<file path="src/rtl/mem_port_arbiter_if.sv">
// Purpose: bundles fetch port, load/store port, memory command bus and busy flag.
// Latency: wires only; timing is set by mem_port_arbiter and MEM_LATENCY.
// Backpressure: each requester holds its req and fields until its gnt.
interface mem_port_arbiter_if #(
  parameter int ADDR_W = 32
);
  logic              if_req;
  logic [ADDR_W-1:0] if_addr;
  logic              if_gnt;
  logic              if_rvalid;
  logic [31:0]       if_rdata;

  logic              d_req;
  logic              d_we;
  logic [3:0]        d_be;
  logic [ADDR_W-1:0] d_addr;
  logic [31:0]       d_wdata;
  logic              d_gnt;
  logic              d_rvalid;
  logic [31:0]       d_rdata;

  logic              mem_en;
  logic              mem_we;
  logic [3:0]        mem_be;
  logic [ADDR_W-1:0] mem_addr;
  logic [31:0]       mem_wdata;
  logic [31:0]       mem_rdata;

  logic              busy;

  // Environment side: the core's two ports plus the memory's read data.
  modport master (
    output if_req, if_addr, d_req, d_we, d_be, d_addr, d_wdata, mem_rdata,
    input  if_gnt, if_rvalid, if_rdata, d_gnt, d_rvalid, d_rdata,
    input  mem_en, mem_we, mem_be, mem_addr, mem_wdata, busy
  );

  // Arbiter side.
  modport slave (
    input  if_req, if_addr, d_req, d_we, d_be, d_addr, d_wdata, mem_rdata,
    output if_gnt, if_rvalid, if_rdata, d_gnt, d_rvalid, d_rdata,
    output mem_en, mem_we, mem_be, mem_addr, mem_wdata, busy
  );
endinterface

</file>
<file path="src/rtl/mem_port_arbiter.sv">
// Purpose: arbitrates fetch and load/store ports onto one single-port memory
//          and routes each response back to its owner. ARB_STATS_EN adds counters.
// Latency: gnt is combinational in a slot; rvalid MEM_LATENCY cycles after gnt.
// Backpressure: one access outstanding; new grants only in IDLE or response cycle.
module mem_port_arbiter #(
  parameter int ADDR_W       = 32,
  parameter int MEM_LATENCY  = 1,
  parameter int STARVE_LIMIT = 4
) (
  input  logic clk,
  input  logic reset,
  mem_port_arbiter_if.slave bus
`ifdef ARB_STATS_EN
  ,
  output logic [31:0] stat_if_grants,
  output logic [31:0] stat_d_grants,
  output logic [31:0] stat_conflicts
`endif
);

  typedef enum logic {IDLE, WAIT} state_t;

  localparam logic [3:0] LAT_INIT = 4'(MEM_LATENCY - 1);

  state_t            state, state_nxt;
  logic [3:0]        lat_cnt;
  logic [3:0]        starve_cnt;
  logic              owner_d;
  logic              owner_we;
  logic              resp;
  logic              slot;
  logic              force_if;
  logic              if_win;
  logic              d_win;
  logic              grant;
  logic [ADDR_W-1:0] addr_sel;

  // Response cycle: the outstanding access's data is on mem_rdata now.
  // The reset term keeps grants off while reset is held, even with requests up.
  assign resp     = (state == WAIT) && (lat_cnt == 4'd0);
  assign slot     = reset && ((state == IDLE) || resp);
  assign force_if = (STARVE_LIMIT != 0) && (int'(starve_cnt) >= STARVE_LIMIT);
  assign grant    = if_win || d_win;

  // State register.
  always_ff @(posedge clk or negedge reset) begin
    if (!reset) state <= IDLE;
    else        state <= state_nxt;
  end

  // Winner selection, next state and memory command; data wins ties unless fetch is starving.
  always_comb begin
    state_nxt     = state;
    if_win        = 1'b0;
    d_win         = 1'b0;
    addr_sel      = '0;
    bus.mem_en    = 1'b0;
    bus.mem_we    = 1'b0;
    bus.mem_be    = 4'h0;
    bus.mem_wdata = 32'h0;
    if (slot) begin
      if (bus.if_req && (!bus.d_req || force_if)) if_win = 1'b1;
      else if (bus.d_req)                          d_win  = 1'b1;
    end
    if (if_win) begin
      addr_sel   = bus.if_addr;
      bus.mem_en = 1'b1;
      bus.mem_be = 4'hF;
    end else if (d_win) begin
      addr_sel      = bus.d_addr;
      bus.mem_en    = 1'b1;
      bus.mem_we    = bus.d_we;
      bus.mem_be    = bus.d_be;
      bus.mem_wdata = bus.d_wdata;
    end
    bus.mem_addr = addr_sel;
    if (grant)     state_nxt = WAIT;
    else if (resp) state_nxt = IDLE;
  end

  // Owner, access type and latency countdown for the outstanding access.
  always_ff @(posedge clk or negedge reset) begin
    if (!reset) begin
      lat_cnt  <= 4'd0;
      owner_d  <= 1'b0;
      owner_we <= 1'b0;
    end else if (grant) begin
      lat_cnt  <= LAT_INIT;
      owner_d  <= d_win;
      owner_we <= d_win && bus.d_we;
    end else if ((state == WAIT) && (lat_cnt != 4'd0)) begin
      lat_cnt <= lat_cnt - 4'd1;
    end
  end

  // Count slots in which a pending fetch was passed over; saturates at 15.
  always_ff @(posedge clk or negedge reset) begin
    if (!reset)                                         starve_cnt <= 4'd0;
    else if (if_win)                                    starve_cnt <= 4'd0;
    else if (slot && bus.if_req && starve_cnt != 4'hF) starve_cnt <= starve_cnt + 4'd1;
  end

  // Route the response to its owner; rdata stays zero outside a read response.
  assign bus.if_gnt    = if_win;
  assign bus.d_gnt     = d_win;
  assign bus.if_rvalid = resp && !owner_d;
  assign bus.d_rvalid  = resp && owner_d;
  assign bus.if_rdata  = (resp && !owner_d) ? bus.mem_rdata : 32'h0;
  assign bus.d_rdata   = (resp && owner_d && !owner_we) ? bus.mem_rdata : 32'h0;
  assign bus.busy      = (state == WAIT);

`ifdef ARB_STATS_EN
  // Wrapping grant and contention counters, read hierarchically at halt.
  always_ff @(posedge clk or negedge reset) begin
    if (!reset) begin
      stat_if_grants <= 32'd0;
      stat_d_grants  <= 32'd0;
      stat_conflicts <= 32'd0;
    end else begin
      if (if_win)                            stat_if_grants <= stat_if_grants + 32'd1;
      if (d_win)                             stat_d_grants  <= stat_d_grants + 32'd1;
      if (slot && bus.if_req && bus.d_req)   stat_conflicts <= stat_conflicts + 32'd1;
    end
  end
`endif

endmodule
</file>
<file path="src/flat_wrapper.sv">
// flat-port wrapper written by rule: the top's interface ports become plain ports
module mem_port_arbiter_flat 
#(
  parameter int ADDR_W       = 32,
  parameter int MEM_LATENCY  = 1,
  parameter int STARVE_LIMIT = 4
)
  (clk, reset, bus_if_req, bus_if_addr, bus_d_req, bus_d_we, bus_d_be, bus_d_addr, bus_d_wdata, bus_mem_rdata, bus_if_gnt, bus_if_rvalid, bus_if_rdata, bus_d_gnt, bus_d_rvalid, bus_d_rdata, bus_mem_en, bus_mem_we, bus_mem_be, bus_mem_addr, bus_mem_wdata, bus_busy);
  mem_port_arbiter_if #(.ADDR_W(ADDR_W)) bus_i ();
  input  logic clk;
  input  logic reset;
  input wire logic [$bits(bus_i.if_req)-1:0] bus_if_req;
  input wire logic [$bits(bus_i.if_addr)-1:0] bus_if_addr;
  input wire logic [$bits(bus_i.d_req)-1:0] bus_d_req;
  input wire logic [$bits(bus_i.d_we)-1:0] bus_d_we;
  input wire logic [$bits(bus_i.d_be)-1:0] bus_d_be;
  input wire logic [$bits(bus_i.d_addr)-1:0] bus_d_addr;
  input wire logic [$bits(bus_i.d_wdata)-1:0] bus_d_wdata;
  input wire logic [$bits(bus_i.mem_rdata)-1:0] bus_mem_rdata;
  output wire logic [$bits(bus_i.if_gnt)-1:0] bus_if_gnt;
  output wire logic [$bits(bus_i.if_rvalid)-1:0] bus_if_rvalid;
  output wire logic [$bits(bus_i.if_rdata)-1:0] bus_if_rdata;
  output wire logic [$bits(bus_i.d_gnt)-1:0] bus_d_gnt;
  output wire logic [$bits(bus_i.d_rvalid)-1:0] bus_d_rvalid;
  output wire logic [$bits(bus_i.d_rdata)-1:0] bus_d_rdata;
  output wire logic [$bits(bus_i.mem_en)-1:0] bus_mem_en;
  output wire logic [$bits(bus_i.mem_we)-1:0] bus_mem_we;
  output wire logic [$bits(bus_i.mem_be)-1:0] bus_mem_be;
  output wire logic [$bits(bus_i.mem_addr)-1:0] bus_mem_addr;
  output wire logic [$bits(bus_i.mem_wdata)-1:0] bus_mem_wdata;
  output wire logic [$bits(bus_i.busy)-1:0] bus_busy;
  assign bus_i.if_req = bus_if_req;
  assign bus_i.if_addr = bus_if_addr;
  assign bus_i.d_req = bus_d_req;
  assign bus_i.d_we = bus_d_we;
  assign bus_i.d_be = bus_d_be;
  assign bus_i.d_addr = bus_d_addr;
  assign bus_i.d_wdata = bus_d_wdata;
  assign bus_i.mem_rdata = bus_mem_rdata;
  assign bus_if_gnt = bus_i.if_gnt;
  assign bus_if_rvalid = bus_i.if_rvalid;
  assign bus_if_rdata = bus_i.if_rdata;
  assign bus_d_gnt = bus_i.d_gnt;
  assign bus_d_rvalid = bus_i.d_rvalid;
  assign bus_d_rdata = bus_i.d_rdata;
  assign bus_mem_en = bus_i.mem_en;
  assign bus_mem_we = bus_i.mem_we;
  assign bus_mem_be = bus_i.mem_be;
  assign bus_mem_addr = bus_i.mem_addr;
  assign bus_mem_wdata = bus_i.mem_wdata;
  assign bus_busy = bus_i.busy;
  mem_port_arbiter #(.ADDR_W(ADDR_W), .MEM_LATENCY(MEM_LATENCY), .STARVE_LIMIT(STARVE_LIMIT)) u_core (.clk(clk), .reset(reset), .bus(bus_i));
endmodule
</file>
<file path="config.mk">
export PLATFORM = asap7
export DESIGN_NAME = mem_port_arbiter_flat
export DESIGN_NICKNAME = d
export VERILOG_FILES = /design/src/rtl/mem_port_arbiter_if.sv /design/src/rtl/mem_port_arbiter.sv /design/src/flat_wrapper.sv
export SDC_FILE = /design/constraint.sdc
export NUM_CORES = 1
export LEC_CHECK = 0
export BUFFER_PORTS_ARGS = -buffer_cell BUFx2_ASAP7_75t_R
export CAP_MARGIN = 25
export CORE_ASPECT_RATIO = 0.9
export CORE_UTILIZATION = 39
export CORNER = BC
export DETAILED_ROUTE_END_ITERATION = 7
export GPL_TIMING_DRIVEN = 1
export HOLD_SLACK_MARGIN = 5.0
export PLACE_DENSITY = 0.95
export SYNTH_ARGS = -nofsm -noshare
export SYNTH_HDL_FRONTEND = slang
export SYNTH_SLANG_ARGS = --single-unit
</file>
<file path="constraint.sdc">
# times in ps, capacitances in fF
create_clock -name clk -period 600 [get_ports clk]
set_clock_uncertainty 20 [all_clocks]
set_input_delay 120 -clock clk [delete_from_list [all_inputs] [get_ports clk]]
set_output_delay 120 -clock clk [all_outputs]
set_load 2 [all_outputs]
</file>
==> parameters.txt, run 1 <==
Parameter                              Value

Pwr
  P_sw    0.1796 mW
  Internal Pwr Total    0.2092 mW
  Register share of total power    14.8%
  PD cells    7871 nW/µm²
  Fraction of power consumed by combinational cells    80.5%
  Maximum vdd drop    2464 µV
  Clock group share of total power    4.7%
  Final Power    0.3888 mW
  Leakage Power    34.52 nW
  Switching share of total power    46.19%

Clock tree
  Number of gates resized after CTS    0
  Worst-Skew Late Latency    30 ps
  Register clock-pin slew on the reported worst setup and hold paths    15 ps
  TritonCTS clock tree    done
  Number of clock buffers inserted by TritonCTS    3
  Buffer levels on the longest clock path    2
  H-tree levels    1
  Clock Sink Count    11
  Post-CTS setup buffer count    0
  Hold-fix buffer count after cts    0
  CTS root buf    BUFx2

Worst setup path
  Start-to-end type of the worst setup path    in2out
  Origin of the worst setup path    reset
  Number of cells traversed by the worst register-to-register path    4
  Capturing instance or port of the critical path    bus_mem_wdata[2]
  End of the worst register-to-register path    u_core.owner_we
  Setup crit end kind    output pin
  Worst r2r src    u_core.lat_cnt[0]
  Req. time, crit path    460 ps
  Worst reg-to-reg setup slack    299 ps
  Startpoint Class    input pin
  Maximum fanout along the worst path    44
  CP arrival    352 ps

Timing
  Max Fclk    2033 MHz
  RSZ-0062 raised after global routing    no
  Final setup violating endpoints    0
  Final number of hold-violating endpoints    0
  Final slew viol count    0
  Tightest slew margin relative to the limit    44.34%
  Minimum period implied by the final worst setup slack    491.8 ps
  Post-route fraction of the period consumed by the critical path    81.97%
  Worst-margin pin slew    178.1 ps
  Final-layout setup total negative slack    0 ps

Drt
  Routed length on M3    487 µm
  Routed length per placed instance    1.977 µm
  Via-per-instance ratio    6.232
  Final ANT Viol Nets    0
  Via count    3,814
  First-pass iteration count of the detailed router    3
  Wire length reported by the detailed router    1.210 mm
  DRC violation count after routing    0
  Routed length on M2    365 µm
  Number of design-rule violations left by the first detailed-router iteration    95
  M4 WL post-DR    203 µm

Finish
  Commonest cells after routing, fill and taps aside    279 x BUFx2, 104 x AND2x2, 67 x AND3x1
  Proportion of layout cells with a drive suffix above 1    76.99%
  Most common library cell in the layout ignoring fill and taps    BUFx2
  Final net count    690
  Number of cells in the finished layout apart from fillers    612
  Area taken by flip-flops and latches    4.170 µm²
  Count of filler cells inserted in the layout    406
  Multi-input combinational cell area    21.99 µm²
  Area added between synthesis and finish    68.14%
  Number of antenna cells inserted    0

Yosys
  Number of different library cells in the post-synthesis netlist    24
  Most common flop cell mapped by yosys    DFFASRHQNx1
  Synthesized netlist cell count    293
  Number of storage elements in the synthesis netlist    11
  Syn_area_per_cell    0.1003 µm²
  Combined area of all synthesized cells    29.38 µm²
  Synthesis warning total    1
  Sequential element share of the synthesized area    14.19%
  Largest area contributor in the synthesized netlist    AND2x2
  Share of synthesized flip-flops with an asynchronous set or reset    100.0%
  Area share of the leading cell type in the synthesized netlist    30.97%
  Leading cell types by total area after synthesis    AND2x2 31%, AND3x1 20%, DFFASRHQNx1 14%

Placed design
  Gpl congestion    0.6029
  # port buffers    275
  Total half-perimeter wirelength after legalization and detailed placement    1.046 mm
  DP Cell Count    608

Hold path
  Hold Path Class    reg2reg
  Beginning of the worst hold path    u_core.starve_cnt[3]
  Count of cells along the worst hold path    1

GRT
  Number of global-route vias before repair    3,608
  Global-route wire length before repair    1.778 mm
  GRT overflow    0
  Global-route usage over all layers    12.14%
  Pin count of the biggest net entering global routing    45

Run status
  Run status    completed

Floorplanning
  Full die area    114.1 µm²
  Horiz. Die Dim    11.15 µm
  Die Y-Extent    10.23 µm
  Std-Cell Core Area    73.48 µm²
  Std-Cell Rows    30
  Top-Level Pins    276
  Starting density of the core    39.98%

Job
  Total of max-cap violations    0
-- through the flow --
| step | area, µm² | hold slack, ps | worst slack [ps] | util [%] |
|---|---|---|---|---|
| 2_1_floorplan | 29.82 | 15.10 | 238.5 | - |
| 3_3_place_gp | 48.87 | 16.91 | 126.3 | 66.51 |
| 3_5_place_dp | 49.11 | 17.30 | 121.7 | 66.83 |
| 4_1_cts | 49.40 | 17.39 | 121.9 | 67.22 |
| 5_1_grt | 49.40 | 18.68 | 109.2 | 67.22 |
| 6_report | 49.40 | 17.77 | 108.2 | 67.22 |
-- routing by layer --
metal  share of wire, %  GRT usage [%]  vias up
M1                    -              -     1482
M2                   30          23.17     1784
M3                   40          22.11      390
M4                   17          7.214      158
M5                   13          7.513        0
M6                    0              0        0
M7                    0              0        -
-- cells by family (layout without fill, tap and decap cells) --
group                  count (synthesis)  after routing  share of synthesized area, %
other                                  1             11                        0.1489
AND/OR/NAND/NOR                      184            184                         55.33
buffers and inverters                 41            290                         10.82
AO/OA/AOI/OAI                         56             56                         19.50
flip-flops                            11             11                         14.19
-- power groups by stage --
stage / Combinational (mW) / Clock [mW] / Sequential, mW
floorplan: 0.234 / 0 / 0.0454
global route: 0.325 / 0.0199 / 0.0587
detailed placement: 0.313 / 0 / 0.0580
CTS: 0.313 / 0.0186 / 0.0574
global placement: 0.308 / 0 / 0.0575
finish: 0.313 / 0.0181 / 0.0576
-- flip-flops by register name (all words and copies together), names as in the netlist --
| register | cells |
|---|---|
| u_core.lat_cnt | 4 |
| u_core.starve_cnt | 4 |
| u_core.bus.busy | 1 |
| u_core.owner_d | 1 |
| u_core.owner_we | 1 |
-- synth_stat cells (2+ instances only) --
library cell	count
AND2x2	104
AND3x1	67
OA21x2	36
BUFx2	26
DFFASRHQNx1	11
AO21x1	10
INVx1	10
AOI21x1	4
BUFx6f	4
OAI21x1	3
AND4x1	2
NAND2x1	2
NOR2x1	2
OR2x2	2
-- critical path: stages --
cell and delay, ps:
BUFx2 24, OA21x2 55, OA211x2 83, AND2x2 29
BUFx2 16
-- area by class of cell --
cell class                      count  share of cell area [%]
Sequential cell                    11                   8.442
Tap cell                           60                   3.542
Tie cell                           11                  0.9740
Timing Repair Buffer              276                   41.06
Inverter                           10                  0.8855
Multi-Input combinational cell    240                   44.51
Clock buffer                        4                  0.5903
-- how the worst min path moves through the flow --
stage                            to  slack [ps]
6_report       u_core.starve_cnt[3]          18
5_1_grt        u_core.starve_cnt[3]          19
4_1_cts        u_core.starve_cnt[3]          17
3_5_place_dp   u_core.starve_cnt[3]          17
3_3_place_gp   u_core.starve_cnt[3]          17
2_1_floorplan  u_core.starve_cnt[3]          15
Note: power is estimated with default switching activity, not from simulation.
==> run 2, diff against run 1 <==
--- a/config.mk
+++ b/config.mk
@@ -8,12 +8,12 @@
 export BUFFER_PORTS_ARGS = -buffer_cell BUFx2_ASAP7_75t_R
 export CAP_MARGIN = 25
 export CORE_ASPECT_RATIO = 0.9
-export CORE_UTILIZATION = 39
+export CORE_UTILIZATION = 33
 export CORNER = BC
 export DETAILED_ROUTE_END_ITERATION = 7
 export GPL_TIMING_DRIVEN = 1
 export HOLD_SLACK_MARGIN = 5.0
-export PLACE_DENSITY = 0.95
+export PLACE_DENSITY = 0.86
 export SYNTH_ARGS = -nofsm -noshare
 export SYNTH_HDL_FRONTEND = slang
 export SYNTH_SLANG_ARGS = --single-unit
==> constraint.sdc (replaced) <==
# times in ps, capacitances in fF
create_clock -name clk -period 450 [get_ports clk]
set_clock_uncertainty 20 [all_clocks]
set_input_delay 90 -clock clk [delete_from_list [all_inputs] [get_ports clk]]
set_output_delay 90 -clock clk [all_outputs]
set_load 2 [all_outputs]
==> run 2 against run 1 <==
Non-clock buffer count grew 3. Highest routed layer unchanged. Final cell count is 1.1% higher. Largest power group unchanged. Critical endpoint is now bus_d_rdata[2]. Via count is 2.3% lower. Die area rose by 15%. Global-route usage shrank 2.4 points.
==> parameters.txt, run 2 (same netlist as run 1, synthesis figures left out) <==
Parameter                              Value

Pwr
  P_sw    0.2394 mW
  PD cells    10,630 nW/µm²
  Switching share of total power    45.24%
  Leakage Power    34.78 nW
  Clock group share of total power    7.1%
  Fraction of power consumed by combinational cells    78.3%
  Internal Pwr Total    0.2896 mW
  Register share of total power    14.6%
  Final Power    0.5290 mW
  Maximum vdd drop    4585 µV

Worst setup path
  Worst r2r src    u_core.lat_cnt[0]
  End of the worst register-to-register path    u_core.owner_we
  Worst reg-to-reg setup slack    218 ps
  CP arrival    261 ps
  Req. time, crit path    340 ps
  Startpoint Class    flop
  Start-to-end type of the worst setup path    reg2out
  Maximum fanout along the worst path    33
  Number of cells traversed by the worst register-to-register path    4
  Setup crit end kind    output pin

GRT
  Global-route wire length before repair    1.695 mm
  Pin count of the biggest net entering global routing    44
  GRT overflow    0
  Number of global-route vias before repair    3,669
  Global-route usage over all layers    9.777%

Clock tree
  H-tree levels    1
  Number of gates resized after CTS    0
  Number of clock buffers inserted by TritonCTS    3
  Worst-Skew Late Latency    31 ps
  Post-CTS setup buffer count    0
  TritonCTS clock tree    done
  Clock Sink Count    11
  CTS root buf    BUFx2
  Buffer levels on the longest clock path    2
  Register clock-pin slew on the reported worst setup and hold paths    18 ps
  Hold-fix buffer count after cts    0

Finish
  Final net count    693
  Largest registers    u_core.lat_cnt: 4 flops, u_core.starve_cnt: 4 flops
  Proportion of layout cells with a drive suffix above 1    77.12%
  Area added between synthesis and finish    69.48%
  Number of antenna cells inserted    0
  Most common library cell in the layout ignoring fill and taps    BUFx2
  Commonest cells after routing, fill and taps aside    278 x BUFx2, 104 x AND2x2, 67 x AND3x1

Drt
  Wire length reported by the detailed router    1.150 mm
  Number of design-rule violations left by the first detailed-router iteration    83
  DRC violation count after routing    0
  Routed length on M2    341 µm
  Via-per-instance ratio    6.019
  Via count    3,726
  M4 WL post-DR    237 µm
  Routed length per placed instance    1.858 µm
  Routed length on M3    483 µm
  First-pass iteration count of the detailed router    4
  Final ANT Viol Nets    0

Placed design
  Total half-perimeter wirelength after legalization and detailed placement    986.5 µm
  Gpl congestion    0.5756
  # port buffers    275

Hold path
  Beginning of the worst hold path    u_core.starve_cnt[3]
  Terminating pin of the worst hold path    u_core.starve_cnt[3]
  Hold Path Class    reg2reg
  Count of cells along the worst hold path    1

Floorplanning
  Std-Cell Core Area    85.38 µm²
  Top-Level Pins    276
  Horiz. Die Dim    11.95 µm
  Die Y-Extent    10.95 µm
  Full die area    130.8 µm²
  Std-Cell Rows    32
  Starting density of the core    34.41%

Job
  Total of max-cap violations    0

Timing
  Worst-margin pin slew    168.8 ps
  RSZ-0062 raised after global routing    no
  Final setup violating endpoints    0
  Final-layout setup total negative slack    0 ps
  Final number of hold-violating endpoints    0
  Final slew viol count    0
  Max Fclk    2695 MHz
  Minimum period implied by the final worst setup slack    371.1 ps
  Tightest slew margin relative to the limit    47.24%
  Post-route fraction of the period consumed by the critical path    82.46%

Run status
  Run status    completed
## run 2: cell count changes in the layout (fill, tap and decap cells not counted), sizes merged
cell and delta:
BUF +3
## run 2: worst max-delay path, stage by stage (launching register included)
cell         delay, ps
DFFASRHQNx1         56
AND4x2              37
AND3x1              80
AND3x1              28
BUFx2               16
## run 2: cell type report
cell class	instances	area, µm²
Clock buffer	4	0.4520
Fill cell	467	35.59
Inverter	10	0.4374
Multi-Input combinational cell	240	21.99
Sequential cell	11	4.170
Tap cell	64	1.866
Tie cell	11	0.4811
Timing Repair Buffer	279	20.40
## run 2: power by group through the flow
stage	registers (mW)	clock network, mW	logic (mW)
after global routing	0.0785	0.0393	0.432
after detailed placement	0.0777	0	0.416
final	0.0771	0.0375	0.414
after CTS	0.0770	0.0378	0.416
after floorplan	0.0605	0	0.312
after global placement	0.0769	0	0.410
## run 2: worst max-delay path by stage
stage               slack [ps]  cells past startpoint                end              start
floorplan                  148                      6   bus_mem_addr[10]         bus_if_req
CTS                         83                      4    bus_d_rdata[20]  u_core.lat_cnt[0]
global route                70                      4     bus_d_rdata[5]  u_core.lat_cnt[0]
global placement           103                      5  bus_mem_wdata[10]              reset
finish                      79                      4     bus_d_rdata[2]  u_core.lat_cnt[0]
detailed placement          99                      5   bus_mem_wdata[2]              reset
## run 2: per-layer routing
metal	global-route usage [%]	part of all wire (%)	vias up
M7	0	0	-
M6	0	0	0
M5	3.955	7.7	0
M4	7.738	21	114
M3	18.46	42	360
M2	18.15	30	1764
M1	-	-	1488
## run 2: metrics by stage
step                      hold slack [ps]  instances  util, %  area [µm²]  setup WS, ps
after floorplan                     15.10        303        -       29.82         148.5
after global placement              16.55        615    57.79       49.34         103.1
after detailed placement            17.15        615    57.79       49.34         98.58
after CTS                           17.22        619    58.32       49.79         82.55
after global routing                19.72        619    58.32       49.79         70.48
final                               16.89        619    58.32       49.79         78.94
==> run 3, diff against run 2 <==
==> constraint.sdc (replaced) <==
# times in ps, capacitances in fF
create_clock -name clk -period 340 [get_ports clk]
set_clock_uncertainty 20 [all_clocks]
set_input_delay 68 -clock clk [delete_from_list [all_inputs] [get_ports clk]]
set_output_delay 68 -clock clk [all_outputs]
set_load 2 [all_outputs]
==> run 3 against run 2 <==
Die area stayed put. Critical endpoint is now bus_mem_wdata[2]. Via count is 0.56% higher. Worst hold slack hardly changed. Final cell count is 0.81% higher. Clock-buffer cell count stayed put. Worst setup slack worse by 69 ps. Critical path type unchanged.
==> parameters.txt, run 3 (same netlist as run 1, synthesis figures left out) <==
Parameter                              Value

Clock tree
  TritonCTS clock tree    done
  Number of clock buffers inserted by TritonCTS    3
  H-tree levels    1
  Worst-Skew Late Latency    31 ps
  Hold-fix buffer count after cts    0
  Clock Sink Count    11
  Number of gates resized after CTS    0
  Register clock-pin slew on the reported worst setup and hold paths    18 ps
  Buffer levels on the longest clock path    2
  Post-CTS setup buffer count    0
  CTS root buf    BUFx2

Timing
  Final number of hold-violating endpoints    0
  Minimum hold slack    16.84 ps
  Minimum period implied by the final worst setup slack    330.1 ps
  Final setup violating endpoints    0
  Worst-margin pin slew    91.21 ps
  Final-layout setup total negative slack    0 ps
  Final slew viol count    0
  Slack of the critical path    9.859 ps
  RSZ-0062 raised after global routing    no
  Max Fclk    3029 MHz
  Tightest slew margin relative to the limit    71.50%
  Post-route fraction of the period consumed by the critical path    97.10%

Worst setup path
  Number of cells traversed by the worst register-to-register path    4
  Start-to-end type of the worst setup path    reg2out
  Maximum fanout along the worst path    35
  Setup crit end kind    output pin
  Req. time, crit path    252 ps
  Worst-path cell chain    AND4x2, OA21x2, OA211x2, AND2x2, BUFx2
  Worst path max stage delay    56 ps
  CP arrival    242 ps
  Critical Path Slowest Stage Cell    DFFASRHQNx1
  Startpoint Class    flop

Floorplanning
  Std-Cell Core Area    85.38 µm²
  Full die area    130.8 µm²
  Std-Cell Rows    32
  Die Y-Extent    10.95 µm
  Starting density of the core    34.41%
  Horiz. Die Dim    11.95 µm
  Top-Level Pins    276

Pwr
  Final Power    0.7039 mW
  Internal Pwr Total    0.3844 mW
  Clock group share of total power    7.1%
  Leakage Power    35.26 nW
  Register share of total power    11.9%
  P_sw    0.3194 mW
  Switching share of total power    45.38%
  PD cells    14,000 nW/µm²
  Maximum vdd drop    6219 µV
  Fraction of power consumed by combinational cells    81.0%

Job
  Total of max-cap violations    0

Drt
  Number of design-rule violations left by the first detailed-router iteration    90
  First-pass iteration count of the detailed router    3
  Final ANT Viol Nets    0
  Via count    3,747
  Wire length reported by the detailed router    1.134 mm
  Routed length per placed instance    1.817 µm
  Via-per-instance ratio    6.005
  DRC violation count after routing    0

GRT
  Number of global-route vias before repair    3,550
  Pin count of the biggest net entering global routing    44
  GRT overflow    0
  Global-route usage over all layers    9.626%
  Global-route wire length before repair    1.670 mm

Finish
  Most common library cell in the layout ignoring fill and taps    BUFx2
  Number of antenna cells inserted    0
  Largest registers    u_core.lat_cnt: 4 flops, u_core.starve_cnt: 4 flops
  Multi-input combinational cell area    21.99 µm²
  Commonest cells after routing, fill and taps aside    278 x BUFx2, 104 x AND2x2, 67 x AND3x1
  Post-layout utilization of the core    58.90%
  Area added between synthesis and finish    71.16%
  Count of filler cells inserted in the layout    483
  Final net count    698
  Area taken by flip-flops and latches    4.170 µm²
  Proportion of layout cells with a drive suffix above 1    77.32%

Hold path
  Count of cells along the worst hold path    1
  Hold Path Class    reg2reg

Placed design
  Total half-perimeter wirelength after legalization and detailed placement    978.5 µm
  Gpl congestion    0.6111
  Pre-CTS setup slack    47.52 ps
  # port buffers    275

Run status
  Run status    completed
[run 3: power by group through the flow]
stage / Combinational [mW] / Sequential (mW) / Clock (mW)
finish: 0.570 / 0.0840 / 0.0498
global placement: 0.564 / 0.0845 / 0
CTS: 0.572 / 0.0839 / 0.0497
detailed placement: 0.572 / 0.0848 / 0
global route: 0.593 / 0.0855 / 0.0517
floorplan: 0.412 / 0.0800 / 0
[run 3: area by class of cell]
cell class	count	area share (%)
flip-flops and latches	11	8.292
inverters	10	0.8698
repair buffers	284	41.55
tie cells	11	0.9568
multi-input cells	240	43.72
clock buffers	4	0.8988
well taps	64	3.711
[run 3: path summary, 6_finish.rpt]
check                      slack, ps                   end            startpoint
setup / recovery                  10      bus_mem_wdata[2]     u_core.lat_cnt[0]
hold / removal                    17  u_core.starve_cnt[3]  u_core.starve_cnt[3]
setup reg to reg                 107       u_core.owner_we     u_core.lat_cnt[0]
hold reg to reg                   17  u_core.starve_cnt[3]  u_core.starve_cnt[3]
max in group asynchronous        261     u_core.lat_cnt[3]                 reset
min in group asynchronous         26       u_core.bus.busy                 reset
[run 3: per-stage QoR]
stage / std cells / area (µm²)
3_5_place_dp: 620 / 49.83
4_1_cts: 624 / 50.29
2_1_floorplan: 303 / 29.82
5_1_grt: 624 / 50.29
3_3_place_gp: 620 / 49.83
6_report: 624 / 50.29
[run 3: worst max-delay path: cells and delay by family, from the launching register on]
family / cells / cell delay (ps)
flip-flops: 1 / 56
buffers and inverters: 1 / 15
AND/OR/NAND/NOR: 2 / 63
AO/OA/AOI/OAI: 2 / 70
[run 3: layer usage]
layer	track usage (%)	up-vias	wire length, µm	share of wire, %
M7	0	-	0	0
M2	18.68	1766	344	30
M6	0	0	0	0
M1	-	1498	-	-
M4	8.053	111	246	22
M5	3.735	0	81	7.1
M3	17.32	372	462	41
